**src/rtl/uart_sample_sender.sv**
```systemverilog
// uart_sample_sender: buffers 16-bit samples in a small FIFO and feeds them as two bytes to a UART transmitter.
//   clkIn          sole clock, rising edge
//   resetIn        synchronous active-high reset
//   sampleIn       16-bit sample word
//   sampleValidIn  sampleIn valid this cycle
//   sampleReadyOut FIFO not full (low during reset)
//   txReadyIn      UART transmitter ready
//   txLoadOut      one-cycle load strobe to the transmitter
//   txDataOut      byte for the transmitter, held until the next load
//   levelOut       FIFO occupancy
//   busyOut        FSM active or FIFO not empty
module uart_sample_sender #(
    parameter int FIFO_DEPTH = 4,
    parameter bit MSB_FIRST = 1'b0
) (
    input  logic                          clkIn,
    input  logic                          resetIn,
    input  logic [15:0]                   sampleIn,
    input  logic                          sampleValidIn,
    output logic                          sampleReadyOut,
    input  logic                          txReadyIn,
    output logic                          txLoadOut,
    output logic [7:0]                    txDataOut,
    output logic [$clog2(FIFO_DEPTH):0]   levelOut,
    output logic                          busyOut
);
    localparam int AW = $clog2(FIFO_DEPTH);
    typedef enum logic [2:0] {IDLE, SEND_A, WAIT_A, SEND_B, WAIT_B} stateType;
    stateType state;
    logic [15:0] fifoMem [FIFO_DEPTH];
    logic [AW-1:0] wrPtr, rdPtr;
    logic [15:0] holdReg;
    logic push, pop, notEmpty;
    logic [7:0] firstByte, secondByte;
    assign notEmpty = levelOut != '0;
    // Readiness depends only on the registered level, so a same-cycle pop never frees room for a push.
    assign sampleReadyOut = !resetIn && levelOut != (AW+1)'(FIFO_DEPTH);
    assign push = sampleValidIn && sampleReadyOut;
    // Pop from IDLE, or straight out of WAIT_B so back-to-back samples have no idle bubble.
    assign pop = notEmpty && (state == IDLE || (state == WAIT_B && !txReadyIn));
    assign busyOut = state != IDLE || notEmpty;
    assign firstByte = MSB_FIRST ? holdReg[15:8] : holdReg[7:0];
    assign secondByte = MSB_FIRST ? holdReg[7:0] : holdReg[15:8];
    // Storage is unreset; an empty level is enough to discard its contents.
    always_ff @(posedge clkIn)
        if (push) fifoMem[wrPtr] <= sampleIn;
    always_ff @(posedge clkIn) begin
        if (resetIn) begin
            state <= IDLE;
            wrPtr <= '0;
            rdPtr <= '0;
            levelOut <= '0;
            holdReg <= '0;
            txLoadOut <= 1'b0;
            txDataOut <= 8'h00;
        end else begin
            txLoadOut <= 1'b0;
            if (push) wrPtr <= wrPtr + 1'b1;
            if (pop) begin
                holdReg <= fifoMem[rdPtr];
                rdPtr <= rdPtr + 1'b1;
            end
            levelOut <= levelOut + (AW+1)'(push) - (AW+1)'(pop);
            case (state)
                IDLE: if (notEmpty) state <= SEND_A;
                SEND_A: if (txReadyIn) begin
                    txLoadOut <= 1'b1;
                    txDataOut <= firstByte;
                    state <= WAIT_A;
                end
                // Wait for the transmitter to drop ready so the same byte is never loaded twice.
                WAIT_A: if (!txReadyIn) state <= SEND_B;
                SEND_B: if (txReadyIn) begin
                    txLoadOut <= 1'b1;
                    txDataOut <= secondByte;
                    state <= WAIT_B;
                end
                WAIT_B: if (!txReadyIn) state <= notEmpty ? SEND_A : IDLE;
                default: state <= IDLE;
            endcase
        end
    end
endmodule

```
**config.mk**
```make
export PLATFORM = asap7
export DESIGN_NAME = uart_sample_sender
export DESIGN_NICKNAME = d
export VERILOG_FILES = /design/src/rtl/uart_sample_sender.sv
export SDC_FILE = /design/constraint.sdc
export NUM_CORES = 1
export LEC_CHECK = 0
export BUFFER_PORTS_ARGS = -buffer_cell BUFx4_ASAP7_75t_R
export CORE_AREA = 1.2 1.2 11.5 11.7
export CORNER = WC
export CTS_CLUSTER_SIZE = 40
export DETAILED_ROUTE_END_ITERATION = 10
export DIE_AREA = 0 0 12.7 12.9
export GPL_TIMING_DRIVEN = 0
export PLACE_DENSITY = 0.85
export SLEW_MARGIN = 20
export SYNTH_ARGS = -nofsm -noshare
export SYNTH_HDL_FRONTEND = slang
export SYNTH_SLANG_ARGS = --single-unit
```
**constraint.sdc**
```tcl
# times in ps, capacitances in fF
create_clock -name clkIn -period 1560 [get_ports clkIn]
set_clock_uncertainty 20 [all_clocks]
set_input_delay 0 -clock clkIn [delete_from_list [all_inputs] [get_ports clkIn]]
set_output_delay 0 -clock clkIn [all_outputs]
set_load 2 [all_outputs]
```
[After elaboration in Yosys (flattened, before gate mapping)]
Memory sizes are Yosys's and may differ from the RTL's. A register that Yosys moved wholly into a read port is not among the register bits.
Index checks and enable logic that the tools add are counted.
Operators by class
  add/subtract/negate cells: 4
  eq/ne operators: 10
  multiplexer cells: 13
  bitwise gates (word level): 1
  reductions and logical operators: 16
Operators by type and width (number)
  8-bit two-way mux: 2
  8-bit case mux with 2 select lines: 1
  3-bit two-way mux: 5
  3-bit case mux with 5 select lines: 1
  2-bit != test (second input constant): 5
  3-bit by 2-bit equality test with 1-bit output (second input constant): 2
  3-bit nonzero test: 2
  5-bit AND reduction: 1
  2-bit by 1-bit adder with 2-bit output (second input constant): 2
  1-bit logical AND: 4
  1-bit two-way mux: 4
  2-bit OR reduction: 2
  3-bit by 1-bit adder with 3-bit output: 1
  3-bit by 1-bit equality test with 1-bit output (second input constant): 1
  3-bit equality test (second input constant): 1
  3-bit logical NOT: 1
  3-bit != test (second input constant): 1
  3-bit AND reduction: 1
  3-bit by 1-bit subtractor with 3-bit output: 1
  1-bit logical NOT: 2
  1-bit logical OR: 2
  2-bit nonzero test: 1
  1-bit inverter: 1
Storage, ports and cells
  register bits: 19
  bits in writable memories: 64
  input bits: 20
  output and inout bits: 14
  logic and storage cells: 51
  memories: 1
Memory list
  fifoMem: depth 4, width 16, read ports 1, clocked after Yosys merged registers in 1, write ports 1, RTL line 30  | logic [15:0] fifoMem [FIFO_DEPTH];

[Logic depth before layout (Yosys ltp)]
Gate-level depths: netlist (run 1).
  word-level depth: 5
  gate-level depth with buffers: 11
  depth with buffers taken out: 8

[Least setup slack after synthesis (run 1)]
Ideal clock, no wire load.
  path type: register to register
  start: register levelOut[1]
  end: register levelOut[2]
  library setup time: 28.1 ps
  data arrival time: 490.9 ps
  required time: 1511.9 ps
  slack: 1020.9 ps
  stages on the path, launching flop included: 11
  buffers on the path: 3
  period minus slack after synthesis: 539.1 ps
  cell sequence: DFFHQNx1 NAND2x1 OA211x2 BUFx6f BUFx12f BUFx3 OR2x2 FAx1 XNOR2x2 XNOR2x2 AND2x2
Between the ends
  word-level cells in the longest chain between the ends: 5
  elaborated cells on any way between the ends: 7
  classes of those cells: 2 x add/sub; 1 x eq/ne; 4 x reduce/logical
RTL lines
  start: declaration: RTL line 24  | output logic [$clog2(FIFO_DEPTH):0] levelOut,
  start signal: assignment: RTL line 63  | levelOut <= levelOut + (AW+1)'(push) - (AW+1)'(pop);
  3-bit != test: RTL line 37  | assign sampleReadyOut = !resetIn && levelOut != (AW+1)'(FIFO_DEPTH);
  1-bit logical AND: RTL line 37
  1-bit logical AND: RTL line 38  | assign push = sampleValidIn && sampleReadyOut;
  3-bit by 1-bit adder with 3-bit output: RTL line 63
  3-bit by 1-bit subtractor with 3-bit output *: RTL line 63
Every way passes the cells marked *; elsewhere a longest branch is shown, timed or not.
A chain may end at the register's enable or synchronous reset.

[Worst setup path after layout (run 1)]
Ends and elaborated chain as after synthesis.

==> impl_metrics.toml, run 1 <==
[global_route]
grt_start_max_net_pins = 16
grt_pass1_wl_um = 2280
track_usage_pct = 10.8
globalRouteOverflowTotal = 0
grt_pass1_vias = 4781

[critical_path]
r2r_slack_ps = 985
worst-path-max-fanout = 10
cp-end-kind = "register"
cp_slowest_cell = "DFFHQNx1"
crit_type = "register to register"
worstPathArrival_ps = 647
path_common_cell = "XNOR2x2"
cp_cell_sequence = "NAND2x1, OA211x2, BUFx6f, BUFx12f, BUFx3, OR2x2, FAx1, XNOR2x2, XNOR2x2, AND2x2"
critPathRequiredTime_ps = 1632
crit_family = "flip-flops"
max_stage_delay_ps = 125
worstSetupStartpointType = "register"
path_buf_inv = 3

[synth]
synth.yosys.seq_area_share_pct = 43.4
synth.top_cells.by_area = "DFFHQNx1 43%, AO21x1 11%, OA211x2 8.8%, NOR2x1 5.4%, NAND2x1 4.6%"
ys_seq_elements = 99
ys_warn_count = 1
syn_area_um2 = 66.5
synth_cell_type_count = 28
synth_top_cell_by_area = "DFFHQNx1"
syn_avg_cell_area_um2 = 0.128
synth_flop_cell = "DFFHQNx1"
synth_top_cell_area_share_pct = 43.4
synthCells = 521
async_flop_share_pct = 0
syn-num-nets = 542

[cts]
cts-resized-gates = 0
cts-root-buf = "BUFx2"
cts_buffers = 9
clk_latency_ps = 107
cts.clk_slew.worst_paths_ps = 69
cts_tree = "done"
h-tree-depth = 3
clock_path_buffers = 2
cts_setup_buffers = 0
cts.sinks = 99

[sta]
worst_pin_slew_ps = 149
max_slew_margin_pct = 53.3
finalCritPeriodShare_pct = 36.8
fmax_mhz = 1740
setup_violations = 0
period_needed_ps = 575
fin_setup_tns_ps = 0
finalHoldViolations = 0
drv_slew = 0
rsz0062_at_grt = "false"

[floorplan]
die_y_um = 12.9
die_area_um2 = 164
num_rows = 38
pin_count = 34
start_util_pct = 63.5
die_x_um = 12.7
core_area_um2 = 105

[route]
avgViaCountPerCell = 6.77
ant_nets = 0
drc = 0
routedWlPerCell_um = 1.89
wl_m3_um = 738
first_pass_iters = 4
drt-initial-drc-count = 101
m4WireLength_um = 129
m2_length_um = 488
routed_wl_um = 1390
vias = 4986

[cells_and_area]
diodes = 0
area_growth_pct = 21.4
num-nets-final = 676
fill_cells = 513
final_common_cell = "BUFx2"
utilization_pct = 77.1
final_cell_mix = "124 x BUFx2, 99 x DFFHQNx1, 82 x AO21x1, 69 x INVx1, 50 x OA211x2"
drive_gt1_share_pct = 41.2

[placed_design]
dp_hpwl_um = 876
gp_congestion = 0.543
port_buffers = 32

[worst_hold_path]
hp-class = "input port to register"

[power]
power_density_mw_per_mm2 = 3300
vdd_drop_max_mv = 1.53
p_leak_uw = 1.03

[flow_run]
max_cap_violations = 0

[status]
status = "completed"
## metal layers
layer  global-route usage [%]  vias to the layer above  part of all wire, %
M3                       24.2                      284                   53
M6                          0                        0                    0
M7                          0                        -                    0
M1                          -                     1983                    -
M4                       2.59                       34                  9.3
M2                       22.3                     2685                   35
M5                       2.93                        0                  2.5
## state kept, by name, summed over array words and instances (netlist names)
register   flops
fifoMem       64
holdReg       16
txDataOut      8
levelOut       3
state          3
rdPtr          2
wrPtr          2
txLoadOut      1
## report_power, final
group / switching, uW / internal (uW)
combinational: 48.0 / 68.6
sequential: 14.0 / 95.8
clock: 18.9 / 19.9
## final cells by class
class | count | area [um^2] | share of cell area, %
sequential | 99 | 28.9 | 35.7
clock buffer | 16 | 2.14 | 2.65
multi-input combinational | 301 | 29.6 | 36.6
buffer | 51 | 4.93 | 6.10
timing repair buffer | 123 | 9.90 | 12.3
inverter | 70 | 3.13 | 3.88
tap | 76 | 2.22 | 2.74
## per-stage QoR
stage	instance area (um^2)	power, uW	std cells	worst slack (ps)	hold WS (ps)
6_report	80.8	266	736	985	6.26
5_1_grt	80.8	275	736	965	0.0709
4_1_cts	80.8	265	736	986	0.231
3_5_place_dp	72.0	221	629	990	2.58
3_3_place_gp	72.0	219	629	1001	2.11
2_1_floorplan	66.5	204	521	1021	-7.28
## tightest hold or removal path: stages
cell	delay [ps]
BUFx2	20
BUFx2	29
BUFx12f	23
BUFx2	46
AO21x1	34
AOI21x1	12
## synth_stat cells (14+ instances only)
| cell type | number |
|---|---|
| AO21x1 | 82 |
| INVx1 | 69 |
| OR3x1 | 19 |
| AND3x1 | 14 |
| AND2x2 | 16 |
| AND4x1 | 16 |
| BUFx2 | 24 |
| NOR2x1 | 41 |
| DFFHQNx1 | 99 |
| BUFx3 | 16 |
| OA211x2 | 50 |
| NAND2x1 | 35 |
## cell families (layout without fill, tap and decap cells)
family	Yosys count	after routing	share of synthesized area, %
adder cells (fa/ha/maj)	1	1	0.307
flip-flops	99	99	43.4
buffers and inverters	121	260	12.1
XOR/XNOR	6	6	1.45
AND/OR/NAND/NOR	149	149	20.8
AO/OA/AOI/OAI	145	145	21.9
## final timing paths
kind,start,to,depth (start not counted)
max,levelOut[1],levelOut[2],10
min,resetIn,txDataOut[3],6
max reg2reg,levelOut[1],levelOut[2],10
min reg2reg,fifoMem[3][13],fifoMem[3][13],2
## timing repair
item / CTS / global route
endpoints found under the setup margin: 0 / 0
hold buffers: 91 / 0
endpoints found under the hold margin: 99 / 0
Note: power is estimated with default switching activity, not from simulation.
==> inputs of run 2 (changes only) <==
--- a/config.mk
+++ b/config.mk
@@ -6,13 +6,13 @@
 export NUM_CORES = 1
 export LEC_CHECK = 0
 export BUFFER_PORTS_ARGS = -buffer_cell BUFx4_ASAP7_75t_R
-export CORE_AREA = 1.2 1.2 11.5 11.7
+export CORE_AREA = 1.2 1.2 12.3 12.5
 export CORNER = WC
 export CTS_CLUSTER_SIZE = 40
 export DETAILED_ROUTE_END_ITERATION = 10
-export DIE_AREA = 0 0 12.7 12.9
+export DIE_AREA = 0 0 13.5 13.7
 export GPL_TIMING_DRIVEN = 0
-export PLACE_DENSITY = 0.85
+export PLACE_DENSITY = 0.78
 export SLEW_MARGIN = 20
 export SYNTH_ARGS = -nofsm -noshare
 export SYNTH_HDL_FRONTEND = slang
==> constraint.sdc (replaced) <==
# times in ps, capacitances in fF
create_clock -name clkIn -period 480 [get_ports clkIn]
set_clock_uncertainty 20 [all_clocks]
set_input_delay 0 -clock clkIn [delete_from_list [all_inputs] [get_ports clkIn]]
set_output_delay 0 -clock clkIn [all_outputs]
set_load 2 [all_outputs]
==> run 2 against run 1 <==
Maximum frequency rose by 21%. Wire length shrank 2.2%. Global-route usage fell by 1.7 points. Worst setup slack lost 980 ps. Sequential power increased to 3.2 times the previous value. Combinational power increased to 3.4 times the previous value. Largest cell class unchanged.
==> impl_metrics.toml, run 2 (synthesis results as in run 1) <==
[global_route]
globalRouteOverflowTotal = 0
track_usage_pct = 9.04
grt_start_max_net_pins = 17
grt_pass1_vias = 4523
grt_pass1_wl_um = 2150

[status]
status = "completed"

[critical_path]
worst-path-max-fanout = 3
path_buf_inv = 1
worstSetupStartpointType = "register"
timing.rr.end = "levelOut[2]"
cp_slowest_cell = "DFFHQNx1"
crit_start = "levelOut[0]"
critical_path_depth = 9
r2r_start = "levelOut[0]"
max_stage_delay_ps = 96
cp-end-kind = "register"
critPathRequiredTime_ps = 543
cp_cell_sequence = "AND2x2, BUFx3, AOI221x1, XNOR2x2, NOR2x1, FAx1, XNOR2x2, XNOR2x2, AND2x2"
crit_type = "register to register"
r2r_slack_ps = 3
crit_family = "XOR/XNOR gates"
worstPathArrival_ps = 540
path_common_cell = "XNOR2x2"
worstRegToRegCells = 9
critPathCapture = "levelOut[2]"

[power]
p_comb_share_pct = 45.2
finalPower_uw = 866
power_density_mw_per_mm2 = 10700
internal-power_uw = 597
seq_power_share_pct = 40.8
switching_share_pct = 31.0
switching_power_uw = 268
p_clk_share_pct = 13.9
p_leak_uw = 1.02
vdd_drop_max_mv = 5.45

[cells_and_area]
largest_register_ffs = 64
drive_gt1_share_pct = 41.2
finalNonFillerCells = 742
regMostFlops = "fifoMem"
num-nets-final = 676
fill_cells = 611
area_growth_pct = 21.6
final_area_um2 = 80.9
final_cell_mix = "116 x BUFx2, 99 x DFFHQNx1, 82 x AO21x1, 69 x INVx1, 50 x OA211x2"
multi_input_area_um2 = 29.6
seq_area_um2 = 28.9
diodes = 0
largestRegisters = "fifoMem: 64 flops, holdReg: 16 flops, txDataOut: 8 flops"
final_common_cell = "BUFx2"

[sta]
period_needed_ps = 477
setup_violations = 0
worst_pin_slew_ps = 146
max_slew_margin_pct = 54.3
drv_slew = 0
finalHoldViolations = 0
hold_ws_ps = 4.79
rsz0062_at_grt = "true"
fmax_mhz = 2100
finalCritPeriodShare_pct = 99.4
final.setup.worst_slack_ps = 3.01

[cts]
cts.sinks = 99
h-tree-depth = 3
clock_path_buffers = 2
cts-root-buf = "BUFx4"
clk_latency_ps = 100
cts.clk_slew.worst_paths_ps = 45
cts_tree = "done"
cts_buffers = 9

[route]
routed_wl_um = 1360
m4WireLength_um = 119
m2_length_um = 521
wl_m3_um = 691
avgViaCountPerCell = 6.56
ant_nets = 0
routedWlPerCell_um = 1.83
drt-initial-drc-count = 90
highest_layer = "M5"
drc = 0
vias = 4871
first_pass_iters = 4

[floorplan]
pin_count = 34
die_x_um = 13.5
die_area_um2 = 185
start_util_pct = 54.5
die_y_um = 13.7
core_area_um2 = 122
num_rows = 41

[worst_hold_path]
hold_start = "sampleIn[9]"
hp-class = "input port to register"

[placed_design]
port_buffers = 32
dp_hpwl_um = 895
dp_slack_ps = -63.0
dp_cells = 635
gp_congestion = 0.563
dpl-instance-area_um2 = 72.3

[flow_run]
max_cap_violations = 0
-- run 2: cell types whose count changed in the layout (fill, tap and decap cells not counted), sizes merged --
cell	previous run	this run
INV	70	72
BUF	190	187
CKINVDC	0	1
-- run 2: power groups by stage --
stage | registers (uW) | clock network, uW | logic [uW]
3_3_place_gp | 365 | 0 | 348
3_5_place_dp | 365 | 0 | 351
4_1_cts | 354 | 121 | 385
2_1_floorplan | 360 | 0 | 302
6_report | 354 | 121 | 392
5_1_grt | 357 | 127 | 411
-- run 2: layout make-up --
class                           instances  share of cell area [%]
Buffer                                 48                    5.62
Clock buffer                           13                    2.11
Sequential cell                        99                    35.7
Tap cell                               82                    2.96
Inverter                               70                    3.88
Clock inverter                          3                   0.613
Timing Repair Buffer                  126                    12.5
Multi-Input combinational cell        301                    36.6
-- run 2: through the flow --
step / util, % / TNS (ps)
floorplan: - / -43.4
global placement: 59.3 / -59.2
detailed placement: 59.3 / -63.0
CTS: 66.1 / -2.77
global route: 66.3 / -14.6
finish: 66.3 / 0
-- run 2: routing by layer --
metal | vias to the layer above | global-route usage, %
M1 | 1982 | -
M2 | 2596 | 20.3
M3 | 270 | 18.7
M4 | 23 | 2.52
M5 | 0 | 2.34
M6 | 0 | 0
M7 | - | 0
-- run 2: worst min-delay path: stages --
cell	delay, ps
BUFx2	23
BUFx2	26
BUFx4	37
BUFx2	33
AO21x1	32
-- run 2: worst min path at each step --
stage,end,slack [ps],cells after the start
floorplan,fifoMem[2][0],-7,1
global placement,levelOut[1],2,2
detailed placement,levelOut[1],3,2
CTS,fifoMem[0][12],4,5
global route,fifoMem[1][9],0.03,5
finish,fifoMem[1][9],5,5
-- run 2: what timing repair did --
action / CTS / global route
resized for setup: 1 / 1
pin swaps: 7 / 3
endpoints found under the setup margin: 1 / 2
hold endpoints to repair: 89 / 1
setup buffers: 15 / 4
hold buffers: 74 / 1
==> inputs of run 3 (changes only) <==
--- a/config.mk
+++ b/config.mk
@@ -6,13 +6,15 @@
 export NUM_CORES = 1
 export LEC_CHECK = 0
 export BUFFER_PORTS_ARGS = -buffer_cell BUFx4_ASAP7_75t_R
-export CORE_AREA = 1.2 1.2 12.3 12.5
+export CELL_PAD_IN_SITES_DETAIL_PLACEMENT = 0
+export CELL_PAD_IN_SITES_GLOBAL_PLACEMENT = 1
+export CORE_AREA = 1.2 1.2 13.6 13.8
 export CORNER = WC
 export CTS_CLUSTER_SIZE = 40
 export DETAILED_ROUTE_END_ITERATION = 10
-export DIE_AREA = 0 0 13.5 13.7
+export DIE_AREA = 0 0 14.8 15
 export GPL_TIMING_DRIVEN = 0
-export PLACE_DENSITY = 0.78
+export PLACE_DENSITY_LB_ADDON = 0.1
 export SLEW_MARGIN = 20
 export SYNTH_ARGS = -nofsm -noshare
 export SYNTH_HDL_FRONTEND = slang
==> run 3 against run 2 <==
The run now ends with setup timing unresolved. Highest routed layer unchanged. Sequential cell count unchanged. Largest power group unchanged. Combinational power about the same. Clock power is 7% lower. Sequential share of layout area up 0.17 points. Critical path depth is 1 lower. Power fell by 1.3%.
==> impl_metrics.toml, run 3 (synthesis results as in run 1) <==
[cells_and_area]
num-nets-final = 671
diodes = 0
regMostFlops = "fifoMem"
area_growth_pct = 21.0
final_common_cell = "BUFx2"
drive_gt1_share_pct = 40.8
largestRegisters = "fifoMem: 64 flops, holdReg: 16 flops, txDataOut: 8 flops"
finalNonFillerCells = 747
final_area_um2 = 80.5
largest_register_ffs = 64
final_cell_mix = "113 x BUFx2, 99 x DFFHQNx1, 82 x AO21x1, 69 x INVx1, 50 x OA211x2"

[sta]
rsz0062_at_grt = "true"
finalCritPeriodShare_pct = 100
final.setup.worst_slack_ps = -1.44
setup_violations = 1
max_slew_margin_pct = 52.2
period_needed_ps = 481
fmax_mhz = 2080
drv_slew = 0
worst_pin_slew_ps = 153
finalHoldViolations = 0

[power]
p_comb_share_pct = 45.5
p_clk_share_pct = 13.2
switching_share_pct = 31.0
internal-power_uw = 589
p_leak_uw = 1.01
seq_power_share_pct = 41.3
power_density_mw_per_mm2 = 10600
vdd_drop_max_mv = 2.62
switching_power_uw = 265

[placed_design]
dp_cells = 645
port_buffers = 32
dp_slack_ps = -67.3
dp_hpwl_um = 963
gp_congestion = 0.557
dpl-instance-area_um2 = 72.6

[cts]
clk_latency_ps = 96
cts_tree = "done"
cts-root-buf = "BUFx4"
cts.sinks = 99
cts.clk_slew.worst_paths_ps = 43
clock_path_buffers = 2
h-tree-depth = 3
cts_buffers = 9

[route]
routedWlPerCell_um = 1.92
vias = 4850
avgViaCountPerCell = 6.49
routed_wl_um = 1430
drt-initial-drc-count = 110
drc = 0
ant_nets = 0
first_pass_iters = 4

[status]
status = "finished with violations"
violations = "setup timing"

[floorplan]
die_y_um = 15
core_area_um2 = 153
pin_count = 34
start_util_pct = 43.5
num_rows = 46
die_area_um2 = 222
die_x_um = 14.8

[worst_hold_path]
hold_start = "sampleIn[6]"
hp-class = "input port to register"

[flow_run]
max_cap_violations = 0

[critical_path]
crit_start = "levelOut[1]"
cp-end-kind = "register"
worstPathArrival_ps = 544
critPathRequiredTime_ps = 543
worstSetupStartpointType = "register"
crit_type = "register to register"
worst-path-max-fanout = 11
r2r_start = "levelOut[1]"

[global_route]
grt_pass1_vias = 4513
grt_pass1_wl_um = 2230
globalRouteOverflowTotal = 0
track_usage_pct = 8.09
grt_start_max_net_pins = 16
-- run 3: cell count changes in the layout (fill, tap and decap cells not counted) --
cell          before  now
BUFx10             0    2
BUFx2            116  113
BUFx24             1    0
BUFx3             17   16
BUFx4f             5    4
CKINVDCx5p33       1    0
OR2x2              2    1
OR2x6              0    1
-- run 3: metrics by stage --
| step | utilization [%] | total power, uW | setup TNS, ps | hold WS, ps |
|---|---|---|---|---|
| CTS | 52.6 | 855 | -3.27 | 4.96 |
| floorplan | - | 662 | -43.4 | -7.28 |
| global route | 52.6 | 888 | -13.8 | 2.50 |
| finish | 52.6 | 855 | -1.44 | 8.05 |
| detailed placement | 47.5 | 720 | -67.3 | 2.57 |
| global placement | 47.5 | 718 | -64.8 | 2.65 |
-- run 3: final timing paths --
kind | endpoint | slack [ps] | cells past startpoint
max | levelOut[2] | -1 | 8
min | fifoMem[0][6] | 8 | 5
max reg2reg | levelOut[2] | -1 | 8
min reg2reg | fifoMem[3][6] | 76 | 2
-- run 3: metal layers --
layer | wire, um | track usage, % | up-vias | part of all wire (%)
M3 | 697 | 16.6 | 181 | 49
M5 | 29 | 1.90 | 0 | 2.0
M6 | 0 | 0 | 0 | 0
M1 | - | - | 1972 | -
M2 | 612 | 18.3 | 2666 | 43
M4 | 93 | 2.29 | 31 | 6.5
M7 | 0 | 0 | - | 0
-- run 3: layout make-up --
| cell class | instances | area, um^2 |
|---|---|---|
| sequential | 99 | 28.9 |
| clock buffer | 14 | 1.63 |
| buffer | 48 | 4.55 |
| tap | 92 | 2.68 |
| timing repair buffer | 121 | 9.77 |
| inverter | 70 | 3.13 |
| clock inverter | 2 | 0.175 |
| multi-input combinational | 301 | 29.7 |
| fill | 838 | 72.4 |
-- run 3: worst max-delay path, cell delays in order, from the launching register on --
cell and delay (ps):
DFFHQNx1 99, AND2x2 45, AO221x1 49, BUFx6f 37
OR2x6 44, FAx1 38, XNOR2x2 64, XNOR2x2 42
AND2x2 27
-- run 3: power by group through the flow --
| stage | Clock, uW | Combinational, uW | Sequential (uW) |
|---|---|---|---|
| final | 113 | 389 | 353 |
| after global routing | 120 | 411 | 358 |
| after CTS | 114 | 387 | 354 |
| after detailed placement | 0 | 355 | 365 |
| after global placement | 0 | 353 | 365 |
| after floorplan | 0 | 302 | 360 |
-- run 3: what timing repair did --
| item | 4_1_cts | 5_1_grt |
|---|---|---|
| endpoints found under the setup margin | 1 | 5 |
| hold buffers | 74 | 0 |
| endpoints found under the hold margin | 89 | 0 |
| resized for setup | 1 | 1 |
| setup buffers | 14 | 1 |
| pin swaps | 8 | 4 |
